<file path="src/rtl/i2s_rx_if.sv">
// i2s_rx_if: serial I2S lines plus the captured stereo sample bus.
//   master: drives bclk/lrclk/sdata, observes captured samples and status
//   slave : the receiver; samples the serial lines, drives the sample bus
//   bclk, lrclk, sdata      serial bit clock, word select (0 = left), data
//   left_data, right_data   last completed stereo pair
//   sample_valid            one-cycle strobe when the pair updates
//   err_short               one-cycle strobe when a slot ended short
//   locked                  a channel boundary has been seen since reset
interface i2s_rx_if #(
  parameter int unsigned DATA_W = 16
);
  logic              bclk;
  logic              lrclk;
  logic              sdata;
  logic [DATA_W-1:0] left_data;
  logic [DATA_W-1:0] right_data;
  logic              sample_valid;
  logic              err_short;
  logic              locked;

  modport master (
    output bclk, lrclk, sdata,
    input  left_data, right_data, sample_valid, err_short, locked
  );

  modport slave (
    input  bclk, lrclk, sdata,
    output left_data, right_data, sample_valid, err_short, locked
  );
endinterface

</file>
<file path="src/rtl/i2s_rx.sv">
// i2s_rx: Philips-format I2S receiver oversampled on the system clock.
// Deserializes DATA_W bits (MSB first) per channel and presents each
// completed left+right pair with a one-cycle sample_valid strobe.
//   clk    system clock, sole clock of the block
//   rst_n  synchronous active-low reset
//   i2s    serial inputs and registered sample/status outputs (slave side)
module i2s_rx #(
  parameter int unsigned DATA_W = 16
) (
  input  logic     clk,
  input  logic     rst_n,
  i2s_rx_if.slave  i2s
);

  localparam int unsigned CNT_W = $clog2(DATA_W + 1);

  // Two-flop synchronizers; the extra bclk stage finds rising edges.
  logic bclk_s1_q, bclk_s2_q, bclk_s3_q;
  logic lr_s1_q, lr_s2_q;
  logic sd_s1_q, sd_s2_q;

  logic [CNT_W-1:0]  bit_cnt_q, bit_cnt_d;
  logic              chan_q, chan_d;
  logic              lr_prev_q, lr_prev_d;
  logic [DATA_W-1:0] shift_q, shift_d;
  logic [DATA_W-1:0] left_hold_q, left_hold_d;
  logic              left_ok_q, left_ok_d;
  logic              locked_q, locked_d;
  logic [DATA_W-1:0] left_data_q, left_data_d;
  logic [DATA_W-1:0] right_data_q, right_data_d;
  logic              sample_valid_q, sample_valid_d;
  logic              err_short_q, err_short_d;

  logic              bclk_rise_c;
  logic              take_c;
  logic              done_c;
  logic [CNT_W-1:0]  cnt_c;
  logic [DATA_W-1:0] word_c;

  assign bclk_rise_c = bclk_s2_q & ~bclk_s3_q;

  // Capture, word completion and slot-boundary handling on each bclk rise.
  always_comb begin
    bit_cnt_d      = bit_cnt_q;
    chan_d         = chan_q;
    lr_prev_d      = lr_prev_q;
    shift_d        = shift_q;
    left_hold_d    = left_hold_q;
    left_ok_d      = left_ok_q;
    locked_d       = locked_q;
    left_data_d    = left_data_q;
    right_data_d   = right_data_q;
    sample_valid_d = 1'b0;
    err_short_d    = 1'b0;

    // On a boundary this bit still belongs to the slot that is ending.
    take_c = bclk_rise_c && locked_q && (bit_cnt_q < CNT_W'(DATA_W));
    word_c = take_c ? {shift_q[DATA_W-2:0], sd_s2_q} : shift_q;
    cnt_c  = take_c ? (bit_cnt_q + CNT_W'(1)) : bit_cnt_q;
    done_c = take_c && (cnt_c == CNT_W'(DATA_W));

    if (bclk_rise_c) begin
      shift_d   = word_c;
      bit_cnt_d = cnt_c;

      if (done_c) begin
        if (!chan_q) begin
          left_hold_d = word_c;
          left_ok_d   = 1'b1;
        end else if (left_ok_q) begin
          left_data_d    = left_hold_q;
          right_data_d   = word_c;
          sample_valid_d = 1'b1;
          left_ok_d      = 1'b0;
        end
      end

      if (lr_s2_q != lr_prev_q) begin
        // First boundary after reset only locks; later ones flag short slots.
        if (locked_q && (cnt_c < CNT_W'(DATA_W))) begin
          err_short_d = 1'b1;
          if (!chan_q) begin
            left_ok_d = 1'b0;
          end
        end
        bit_cnt_d = '0;
        chan_d    = lr_s2_q;
        lr_prev_d = lr_s2_q;
        locked_d  = 1'b1;
      end
    end
  end

  // State and synchronizer registers.
  always_ff @(posedge clk) begin
    if (!rst_n) begin
      bclk_s1_q      <= 1'b0;
      bclk_s2_q      <= 1'b0;
      bclk_s3_q      <= 1'b0;
      lr_s1_q        <= 1'b0;
      lr_s2_q        <= 1'b0;
      sd_s1_q        <= 1'b0;
      sd_s2_q        <= 1'b0;
      bit_cnt_q      <= '0;
      chan_q         <= 1'b0;
      lr_prev_q      <= 1'b0;
      shift_q        <= '0;
      left_hold_q    <= '0;
      left_ok_q      <= 1'b0;
      locked_q       <= 1'b0;
      left_data_q    <= '0;
      right_data_q   <= '0;
      sample_valid_q <= 1'b0;
      err_short_q    <= 1'b0;
    end else begin
      bclk_s1_q      <= i2s.bclk;
      bclk_s2_q      <= bclk_s1_q;
      bclk_s3_q      <= bclk_s2_q;
      lr_s1_q        <= i2s.lrclk;
      lr_s2_q        <= lr_s1_q;
      sd_s1_q        <= i2s.sdata;
      sd_s2_q        <= sd_s1_q;
      bit_cnt_q      <= bit_cnt_d;
      chan_q         <= chan_d;
      lr_prev_q      <= lr_prev_d;
      shift_q        <= shift_d;
      left_hold_q    <= left_hold_d;
      left_ok_q      <= left_ok_d;
      locked_q       <= locked_d;
      left_data_q    <= left_data_d;
      right_data_q   <= right_data_d;
      sample_valid_q <= sample_valid_d;
      err_short_q    <= err_short_d;
    end
  end

  assign i2s.left_data    = left_data_q;
  assign i2s.right_data   = right_data_q;
  assign i2s.sample_valid = sample_valid_q;
  assign i2s.err_short    = err_short_q;
  assign i2s.locked       = locked_q;

endmodule

</file>
<file path="src/flat_wrapper.sv">
// flat-port wrapper written by rule: the top's interface ports become plain ports
module i2s_rx_flat 
#(
  parameter int unsigned DATA_W = 16
)
  (clk, rst_n, i2s_bclk, i2s_lrclk, i2s_sdata, i2s_left_data, i2s_right_data, i2s_sample_valid, i2s_err_short, i2s_locked);
  i2s_rx_if #(.DATA_W(DATA_W)) i2s_i ();
  input  logic clk;
  input  logic rst_n;
  input wire logic [$bits(i2s_i.bclk)-1:0] i2s_bclk;
  input wire logic [$bits(i2s_i.lrclk)-1:0] i2s_lrclk;
  input wire logic [$bits(i2s_i.sdata)-1:0] i2s_sdata;
  output wire logic [$bits(i2s_i.left_data)-1:0] i2s_left_data;
  output wire logic [$bits(i2s_i.right_data)-1:0] i2s_right_data;
  output wire logic [$bits(i2s_i.sample_valid)-1:0] i2s_sample_valid;
  output wire logic [$bits(i2s_i.err_short)-1:0] i2s_err_short;
  output wire logic [$bits(i2s_i.locked)-1:0] i2s_locked;
  assign i2s_i.bclk = i2s_bclk;
  assign i2s_i.lrclk = i2s_lrclk;
  assign i2s_i.sdata = i2s_sdata;
  assign i2s_left_data = i2s_i.left_data;
  assign i2s_right_data = i2s_i.right_data;
  assign i2s_sample_valid = i2s_i.sample_valid;
  assign i2s_err_short = i2s_i.err_short;
  assign i2s_locked = i2s_i.locked;
  i2s_rx #(.DATA_W(DATA_W)) u_core (.clk(clk), .rst_n(rst_n), .i2s(i2s_i));
endmodule
</file>
<file path="config.mk">
export PLATFORM = ihp-sg13g2
export DESIGN_NAME = i2s_rx_flat
export DESIGN_NICKNAME = d
export VERILOG_FILES = /design/src/rtl/i2s_rx_if.sv /design/src/rtl/i2s_rx.sv /design/src/flat_wrapper.sv
export SDC_FILE = /design/constraint.sdc
export NUM_CORES = 1
export LEC_CHECK = 0
export BUFFER_PORTS_ARGS = -buffer_cell sg13g2_buf_2
export CAP_MARGIN = 20
export CELL_PAD_IN_SITES_DETAIL_PLACEMENT = 1
export CELL_PAD_IN_SITES_GLOBAL_PLACEMENT = 2
export CORE_UTILIZATION = 42
export CTS_BUF_LIST = sg13g2_buf_8
export CTS_CLUSTER_SIZE = 7
export DETAILED_ROUTE_END_ITERATION = 8
export GPL_ROUTABILITY_DRIVEN = 0
export PLACE_DENSITY = 0.93
export SLEW_MARGIN = 30
export SYNTH_ARGS = -nofsm -noshare
export SYNTH_HDL_FRONTEND = slang
export SYNTH_SLANG_ARGS = --single-unit
</file>
<file path="constraint.sdc">
create_clock -name clk -period 1.3 [get_ports clk]
set_input_delay 0.13 -clock clk [delete_from_list [all_inputs] [get_ports clk]]
set_output_delay 0.13 -clock clk [all_outputs]
set_load 0.05 [all_outputs]
</file>
==> results.sh, run 1 <==
export IMPL_crit_top_cell="buf_1"
export IMPL_die_h_um=157
export IMPL_synth_seq_cells=80
export IMPL_drc=0
export IMPL_yosysSeqAreaShare=0.626
export IMPL_required_ps=1400
export IMPL_dieArea_um2=24700
export IMPL_cp_end_kind="flop"
export IMPL_start_util=0.440
export IMPL_place_area_um2=7230
export IMPL_grt_pass1_wl_um=16900
export IMPL_startpoint_type="flop"
export IMPL_first_iter_violations=119
export IMPL_synthCells=310
export IMPL_arrival_ps=1320
export IMPL_post_route_period_util=0.941
export IMPL_fmax_mhz=817
export IMPL_cts_max_level=4
export IMPL_via_per_inst=5.30
export IMPL_clk_latency_ps=220
export IMPL_cts_tree="built"
export IMPL_finalNetCount=480
export IMPL_drt_first_pass_iters=4
export IMPL_antenna_found_initial=0
export IMPL_path_clk_slew_ps=30
export IMPL_max_slew_margin=0.896
export IMPL_multi_input_area_um2=2050
export IMPL_port_buffer_count=39
export IMPL_drv_fanout=1
export IMPL_num_antenna_cells=0
export IMPL_setup_worst_path_class="reg -> reg"
export IMPL_hold_violations=0
export IMPL_cts_resized=0
export IMPL_ys_warn_count=1
export IMPL_crit_chain="nand4_1, buf_2, buf_1, buf_1, buf_1, buf_1, buf_1, buf_1, buf_1, buf_1, nor2_1, nor4_1"
export IMPL_synthesis_area_um2=6260
export IMPL_drt_wl_total_um=10600
export IMPL_design_power_total_mw=4.99
export IMPL_cts_buffers=17
export IMPL_hp_class="in -> reg"
export IMPL_cp_slowest_cell="dfrbpq_1"
export IMPL_layout_common_cells="dfrbpq_1, tiehi, o21ai_1, buf_2, buf_1"
export IMPL_yosysUniqueCellTypes=24
export IMPL_metal2Wirelength_um=6070
export IMPL_drv_slew=0
export IMPL_cts_root_buf="buf_8"
export IMPL_clock_sinks=80
export IMPL_drive_gt1_frac=0.180
export IMPL_synth_avg_cell_area_um2=20.2
export IMPL_cellPowerDensity_nw_per_um2=644
export IMPL_num_vias=2509
export IMPL_placed_cells=442
export IMPL_io_pin_count=40
export IMPL_finalClockSkew_ps=3.18
export IMPL_grt_max_degree=17
export IMPL_status="finished, violations left"
export IMPL_worst_pin_slew_ps=262
export IMPL_wl_per_cell_um=22.4
export IMPL_final_cells=473
export IMPL_max_stage_delay_ps=220
export IMPL_dpl_hpwl_um=7970
export IMPL_postCtsHoldBufs=0
export IMPL_cts_max_path_buffers=2
export IMPL_core_area_um2=14200
export IMPL_regArea_um2=3920
export IMPL_wl_metal3_um=4360
export IMPL_tns_ps=0
export IMPL_final_area_um2=7740
export IMPL_violations="max-fanout violations"
export IMPL_row_count=31
export IMPL_grt_use_total=0.0612
export IMPL_wl_metal4_um=152
export IMPL_ir_drop_mv=7.64
export IMPL_cap_violations=0
export IMPL_tapCellCount=0
export IMPL_leakage_nw=398
export IMPL_ant_nets=0
export IMPL_timing_final_crit_period_ps=1220
export IMPL_post_place_ws_ps=-41.4
export IMPL_setup_violations_final=0
export IMPL_worst_slack_ps=76.7
export IMPL_n_fill_cell=943
export IMPL_grt_overflow=0
export IMPL_grt_pass1_vias=2731
export IMPL_die_w_um=157
export IMPL_crit_fanout=4
export IMPL_area_growth_pct=23.6
## cell type report
type | instances | share of cell area
inverters | 3 | 0.00211
flip-flops and latches | 80 | 0.506
tie cells | 80 | 0.0750
multi-input cells | 202 | 0.265
clock buffers | 17 | 0.0518
repair buffers | 91 | 0.0996
## stage by stage
stage / hold WS (ps) / utilization
final: 59.5 / 0.544
after global routing: 32.1 / 0.544
after CTS: 43.3 / 0.538
after detailed placement: 258 / 0.508
after global placement: 253 / 0.508
after floorplan: 221 / -
## routing by layer
| metal | vias to the layer above | share of wire | track usage |
|---|---|---|---|
| Metal4 | 0 | 0.014 | 0 |
| Metal1 | 1366 | - | - |
| Metal2 | 1112 | 0.57 | 0.160 |
| Metal3 | 31 | 0.41 | 0.0917 |
| Metal5 | - | 0 | 0 |
## synth_stat cells
library cell  instances  area share
a21oi_1               1      0.0014
and2_1               23       0.033
buf_1                10       0.012
buf_2                 8       0.012
buf_4                 2      0.0046
buf_8                 4       0.015
dfrbpq_1             80        0.63
inv_1                 3      0.0026
mux2_1               17       0.049
nand2_1              34       0.039
nand2b_1              5      0.0072
nand2b_2             14       0.032
nand3_1              34       0.049
nand4_1               3      0.0052
nor2_1                6      0.0070
nor3_1                2      0.0029
nor4_1                2      0.0035
nor4_2                1      0.0035
o21ai_1              52       0.075
or2_1                 1      0.0014
or3_2                 1      0.0023
or4_1                 1      0.0023
tiehi                 1      0.0012
xnor2_1               5       0.012
## critical path: cells and delay by family, from the launching register on
kind | cells | cell delay (ps)
buf+inv | 9 | 630
flops | 1 | 220
simple gates | 3 | 230
## sequential cells by signal (all words and copies together), names as in the netlist, 5 cells and up
register               count
u_core.i2s.right_data     16
u_core.bit_cnt_q           5
u_core.i2s.left_data      16
u_core.shift_q            15
u_core.left_hold_q        16
## where the power goes
group          total (mW)  switching, mW  internal, mW
sequential           3.34        0.00266          3.34
combinational      0.0826         0.0634        0.0192
clock                1.56          0.610         0.950
## logic make-up after synthesis
logic type                count (synthesis)  synth area share
AOI/OAI and AO/OA                        53            0.0768
other                                     1           0.00116
and+or+nand+nor                         127             0.190
xor gates and xnor gates                  5            0.0116
DFF                                      80             0.626
muxes                                    17            0.0493
buffers and inverters                    27            0.0455
## timing repair
item                                    CTS  global route
endpoints found under the setup margin    5             5
setup buffers                             2            12
pin swaps                                 1             1
## path summary, 6_finish.rpt
path	startpoint	end	slack (ps)	cells past startpoint
worst max-delay path	u_core.bit_cnt_q[3]	u_core.i2s.err_short	80	12
worst min-delay path	i2s_sdata	u_core.sd_s1_q	60	2
worst max register to register	u_core.bit_cnt_q[3]	u_core.i2s.err_short	80	12
worst min register to register	u_core.lr_s1_q	u_core.lr_s2_q	260	1
No activity file was read; power rests on OpenSTA's default activity.
==> inputs of run 2 (changes only) <==
- CELL_PAD_IN_SITES_DETAIL_PLACEMENT: 1 -> unset
- CELL_PAD_IN_SITES_GLOBAL_PLACEMENT: 2 -> unset
- CORE_UTILIZATION: 42 -> 45
- PLACE_DENSITY: 0.93 -> 0.76
==> run 2 against run 1 <==
Compared with the run above: the flow still finishes with violations (max-fanout violations); combinational power barely moved; sequential power hardly changed; critical endpoint is now u_core.i2s.left_data[1]; sequential share of layout area increased by 0.54 points; sequential cell count unchanged; critical path depth shrank 6; die area down 5.2%.
==> results.sh, run 2 (same netlist as run 1, synthesis figures left out) <==
export IMPL_place_area_um2=7260
export IMPL_crit_buf_inv=2
export IMPL_status="finished, violations left"
export IMPL_post_route_period_util=0.897
export IMPL_cts_max_path_buffers=2
export IMPL_p_clk_frac=0.312
export IMPL_cellPowerDensity_nw_per_um2=651
export IMPL_hold_violations=0
export IMPL_pwr_share_comb=0.017
export IMPL_timing_hold_ws_ps=55.2
export IMPL_violations="max-fanout violations"
export IMPL_cp_end_kind="flop"
export IMPL_crit_fanout=7
export IMPL_grt_pass1_vias=2569
export IMPL_path_clk_slew_ps=30
export IMPL_pwr_share_seq=0.671
export IMPL_postCtsHoldBufs=0
export IMPL_cts_resized=0
export IMPL_crit_top_cell="buf_1"
export IMPL_min_to="u_core.lr_s1_q"
export IMPL_setup_worst_path_class="reg -> reg"
export IMPL_cts_tree="built"
export IMPL_max_slew_margin=0.894
export IMPL_post_place_ws_ps=176
export IMPL_switchingPower_mw=0.670
export IMPL_ir_drop_mv=14.8
export IMPL_drc=0
export IMPL_required_ps=1400
export IMPL_timing_final_crit_period_ps=1170
export IMPL_cts_buffers=17
export IMPL_rr_endpoint="u_core.i2s.left_data[1]"
export IMPL_tns_ps=0
export IMPL_path_delay_family="simple AND/OR/NAND/NOR gates"
export IMPL_max_stage_delay_ps=240
export IMPL_num_antenna_cells=0
export IMPL_worst_pin_slew_ps=265
export IMPL_final_core_util=0.574
export IMPL_arrival_ps=1270
export IMPL_first_iter_violations=170
export IMPL_die_w_um=153
export IMPL_startpoint_type="flop"
export IMPL_hp_class="in -> reg"
export IMPL_drt_wl_total_um=9930
export IMPL_start_util=0.470
export IMPL_rr_startpoint="u_core.i2s.locked"
export IMPL_wl_per_cell_um=21.5
export IMPL_final_area_um2=7660
export IMPL_core_area_um2=13300
export IMPL_fmax_mhz=857
export IMPL_final_cells=462
export IMPL_placed_cells=445
export IMPL_crit_chain="nand2b_1, or4_1, buf_1, buf_1, nand3_1, o21ai_1"
export IMPL_antenna_found_initial=0
export IMPL_layout_common_cells="dfrbpq_1, tiehi, o21ai_1, buf_2, buf_1"
export IMPL_ant_nets=0
export IMPL_grt_max_degree=17
export IMPL_grt_overflow=0
export IMPL_via_per_inst=5.32
export IMPL_row_count=30
export IMPL_ff2ff_setup_slack_ps=130
export IMPL_worstHoldStart="i2s_lrclk"
export IMPL_io_pin_count=40
export IMPL_drv_fanout=1
export IMPL_switching_share=0.135
export IMPL_cts_root_buf="buf_8"
export IMPL_cts_max_level=4
export IMPL_drv_slew=0
export IMPL_drive_gt1_frac=0.167
export IMPL_finalNetCount=469
export IMPL_design_power_total_mw=4.98
export IMPL_num_vias=2459
export IMPL_grt_pass1_wl_um=16000
export IMPL_port_buffer_count=39
export IMPL_drt_first_pass_iters=4
export IMPL_clock_sinks=80
export IMPL_dpl_hpwl_um=7640
export IMPL_grt_use_total=0.0603
export IMPL_hold_depth=2
export IMPL_p_int_mw=4.31
export IMPL_die_h_um=153
export IMPL_clk_latency_ps=230
export IMPL_cts_setup_buffers=0
export IMPL_cp_slowest_cell="or4_1"
export IMPL_leakage_nw=392
export IMPL_n_fill_cell=712
export IMPL_setup_violations_final=0
export IMPL_finalClockSkew_ps=2.92
export IMPL_worst_slack_ps=134
export IMPL_reg2reg_depth=6
export IMPL_dieArea_um2=23400
export IMPL_tapCellCount=0
export IMPL_area_growth_pct=22.3
export IMPL_cap_violations=0
export IMPL_rsz0062_at_grt="false"
run 2: cell count changes in the layout (fill, tap and decap cells not counted), sizes merged:
| cell | delta |
|---|---|
| buf | -11 |
run 2: per-layer routing:
layer,share of wire,routed length [µm],vias up,track usage
Metal1,-,-,1340,-
Metal2,0.59,5820,1075,0.166
Metal3,0.40,3940,44,0.0844
Metal4,0.017,167,0,0.000585
Metal5,0,0,-,0
run 2: layout make-up:
type,instances,area [µm²],share of cell area
flip-flops and latches,80,3920,0.512
clock buffers,17,401,0.0524
multi-input cells,202,2050,0.268
repair buffers,80,689,0.0900
inverters,3,16.3,0.00213
tie cells,80,581,0.0758
run 2: power groups by stage:
| stage | Sequential (mW) | Combinational, mW | Clock (mW) |
|---|---|---|---|
| global route | 3.34 | 0.0953 | 1.66 |
| CTS | 3.34 | 0.0781 | 1.58 |
| finish | 3.34 | 0.0827 | 1.55 |
| global placement | 3.37 | 0.0765 | 0 |
| floorplan | 3.38 | 0.0561 | 0 |
| detailed placement | 3.37 | 0.0777 | 0 |
run 2: worst max path at each step:
| stage | from | endpoint | slack [ps] | depth (start not counted) |
|---|---|---|---|---|
| detailed placement | u_core.i2s.locked | u_core.i2s.left_data[1] | 180 | 6 |
| global placement | u_core.i2s.locked | u_core.i2s.left_data[12] | 220 | 6 |
| CTS | u_core.i2s.locked | u_core.i2s.left_data[1] | 130 | 6 |
| global route | u_core.i2s.locked | u_core.i2s.left_data[1] | 30 | 6 |
| finish | u_core.i2s.locked | u_core.i2s.left_data[1] | 130 | 6 |
| floorplan | u_core.i2s.locked | u_core.left_hold_q[10] | 120 | 6 |
==> inputs of run 3 (changes only) <==
- CTS_BUF_LIST: sg13g2_buf_8 -> sg13g2_buf_8 sg13g2_buf_16
- clock period: 1.3 -> 1.1 ns (I/O delays scaled with it)
==> run 3 against run 2 <==
Compared with the run above: the flow finishes with violations (max-fanout violations, negative setup slack); final area increased by 15%; setup slack worse by 150 ps; clock power grew 110%; combinational power is 38% higher; sequential power grew 19%; largest cell class unchanged; clock skew rose by 2.5 ps; first-iteration DRC count is 27% lower; sequential share of layout area shrank 6.3 points.
==> results.sh, run 3 (same netlist as run 1, synthesis figures left out) <==
export IMPL_post_route_period_util=1.01
export IMPL_antenna_found_initial=0
export IMPL_worst_slack_ps=-15.3
export IMPL_layout_common_cells="tiehi, dfrbpq_1, o21ai_1, buf_2"
export IMPL_grt_overflow=0
export IMPL_core_area_um2=13300
export IMPL_first_iter_violations=124
export IMPL_port_buffer_count=39
export IMPL_status="finished, violations left"
export IMPL_drive_gt1_frac=0.227
export IMPL_multi_input_area_um2=2070
export IMPL_required_ps=1260
export IMPL_grt_pass1_wl_um=16700
export IMPL_path_clk_slew_ps=30
export IMPL_clock_sinks=80
export IMPL_drt_first_pass_iters=4
export IMPL_final_core_util=0.657
export IMPL_tns_ps=-27.5
export IMPL_ir_drop_mv=8.51
export IMPL_final_cells=497
export IMPL_clk_latency_ps=290
export IMPL_drc=0
export IMPL_io_pin_count=40
export IMPL_max_slew_margin=0.908
export IMPL_area_growth_pct=40.0
export IMPL_placed_cells=449
export IMPL_die_h_um=153
export IMPL_via_per_inst=5.26
export IMPL_place_area_um2=7390
export IMPL_cts_max_level=4
export IMPL_drv_slew=0
export IMPL_crit_fanout=8
export IMPL_rsz0062_at_grt="true"
export IMPL_final_area_um2=8770
export IMPL_dieArea_um2=23400
export IMPL_cp_end_kind="flop"
export IMPL_setup_worst_path_class="reg -> reg"
export IMPL_worst_pin_slew_ps=231
export IMPL_timing_final_crit_period_ps=1120
export IMPL_grt_max_degree=17
export IMPL_cts_buffers=17
export IMPL_crit_chain="nand4_1, buf_1, nor4_2, buf_2, buf_8, nand2b_2, o21ai_1"
export IMPL_cp_slowest_cell="nor4_2"
export IMPL_leakage_nw=361
export IMPL_cts_tree="built"
export IMPL_grt_use_total=0.0638
export IMPL_cap_violations=0
export IMPL_die_w_um=153
export IMPL_timing_hold_ws_ps=55.4
export IMPL_startpoint_type="flop"
export IMPL_violations="max-fanout violations, negative setup slack"
export IMPL_wl_per_cell_um=22.3
export IMPL_grt_pass1_vias=2579
export IMPL_cts_max_path_buffers=2
export IMPL_finalNetCount=489
export IMPL_regArea_um2=3930
export IMPL_setup_violations_final=3
export IMPL_hp_class="in -> reg"
export IMPL_cellPowerDensity_nw_per_um2=827
export IMPL_row_count=30
export IMPL_dpl_hpwl_um=7490
export IMPL_drv_fanout=1
export IMPL_layout_commonest_cell="tiehi"
export IMPL_num_vias=2616
export IMPL_fmax_mhz=897
export IMPL_n_fill_cell=597
export IMPL_tapCellCount=0
export IMPL_start_util=0.470
export IMPL_drt_wl_total_um=11100
export IMPL_arrival_ps=1280
export IMPL_max_stage_delay_ps=210
export IMPL_hold_violations=0
export IMPL_finalClockSkew_ps=5.44
export IMPL_num_antenna_cells=0
export IMPL_ant_nets=0
export IMPL_cts_root_buf="buf_8"
run 3: cell types whose count changed in the layout (fill, tap and decap cells not counted), sizes merged:
| cell | delta |
|---|---|
| buf | +17 |
| dlygate4sd3 | +3 |
| inv | +15 |
run 3: worst max-delay path: cells and delay by family, from the launching register on:
| family | cells | cell delay (ps) |
|---|---|---|
| compound gates | 1 | 40 |
| buf+inv | 3 | 350 |
| simple gates | 3 | 410 |
| flops | 1 | 190 |
run 3: repair_timing:
item	4_1_cts	5_1_grt
hold buffers	3	0
resized for setup	10	36
gates cloned	0	0
pin swaps	5	15
setup endpoints to repair	31	54
setup buffers	7	6
endpoints found under the hold margin	3	0
run 3: through the flow:
| stage | power (mW) | setup slack [ps] |
|---|---|---|
| after floorplan | 4.06 | -10.9 |
| after global placement | 4.08 | 4.89 |
| after CTS | 7.28 | 2.95 |
| after detailed placement | 4.08 | -45.1 |
| final | 7.25 | -15.3 |
| after global routing | 7.43 | -98.5 |
run 3: where the power goes:
| group | total (mW) | switching (mW) | internal (mW) |
|---|---|---|---|
| registers | 3.96 | 0.00339 | 3.95 |
| logic | 0.114 | 0.0786 | 0.0354 |
| clock network | 3.18 | 0.970 | 2.21 |
run 3: worst paths after layout:
| kind | slack [ps] | to | startpoint | cells past startpoint |
|---|---|---|---|---|
| hold / removal | 60 | u_core.bclk_s3_q | rst_n | 2 |
| hold reg to reg | 260 | u_core.bclk_s2_q | u_core.bclk_s1_q | 1 |
| setup reg to reg | -20 | u_core.left_hold_q[3] | u_core.bit_cnt_q[0] | 7 |
| setup / recovery | -20 | u_core.left_hold_q[3] | u_core.bit_cnt_q[0] | 7 |
run 3: layout make-up:
type                    count  area share
tie cells                  80      0.0662
inverters                   3     0.00186
clock buffers              17      0.0855
multi-input cells         202       0.237
flip-flops and latches     80       0.449
repair buffers            100       0.152
clock inverters            15     0.00931
run 3: metal layers:
metal | part of all wire | track usage | wire length, µm | vias to the layer above
Metal5 | 0 | 0 | 0 | -
Metal4 | 0.030 | 0 | 334 | 0
Metal3 | 0.39 | 0.0870 | 4270 | 57
Metal2 | 0.58 | 0.180 | 6480 | 1153
Metal1 | - | - | - | 1406
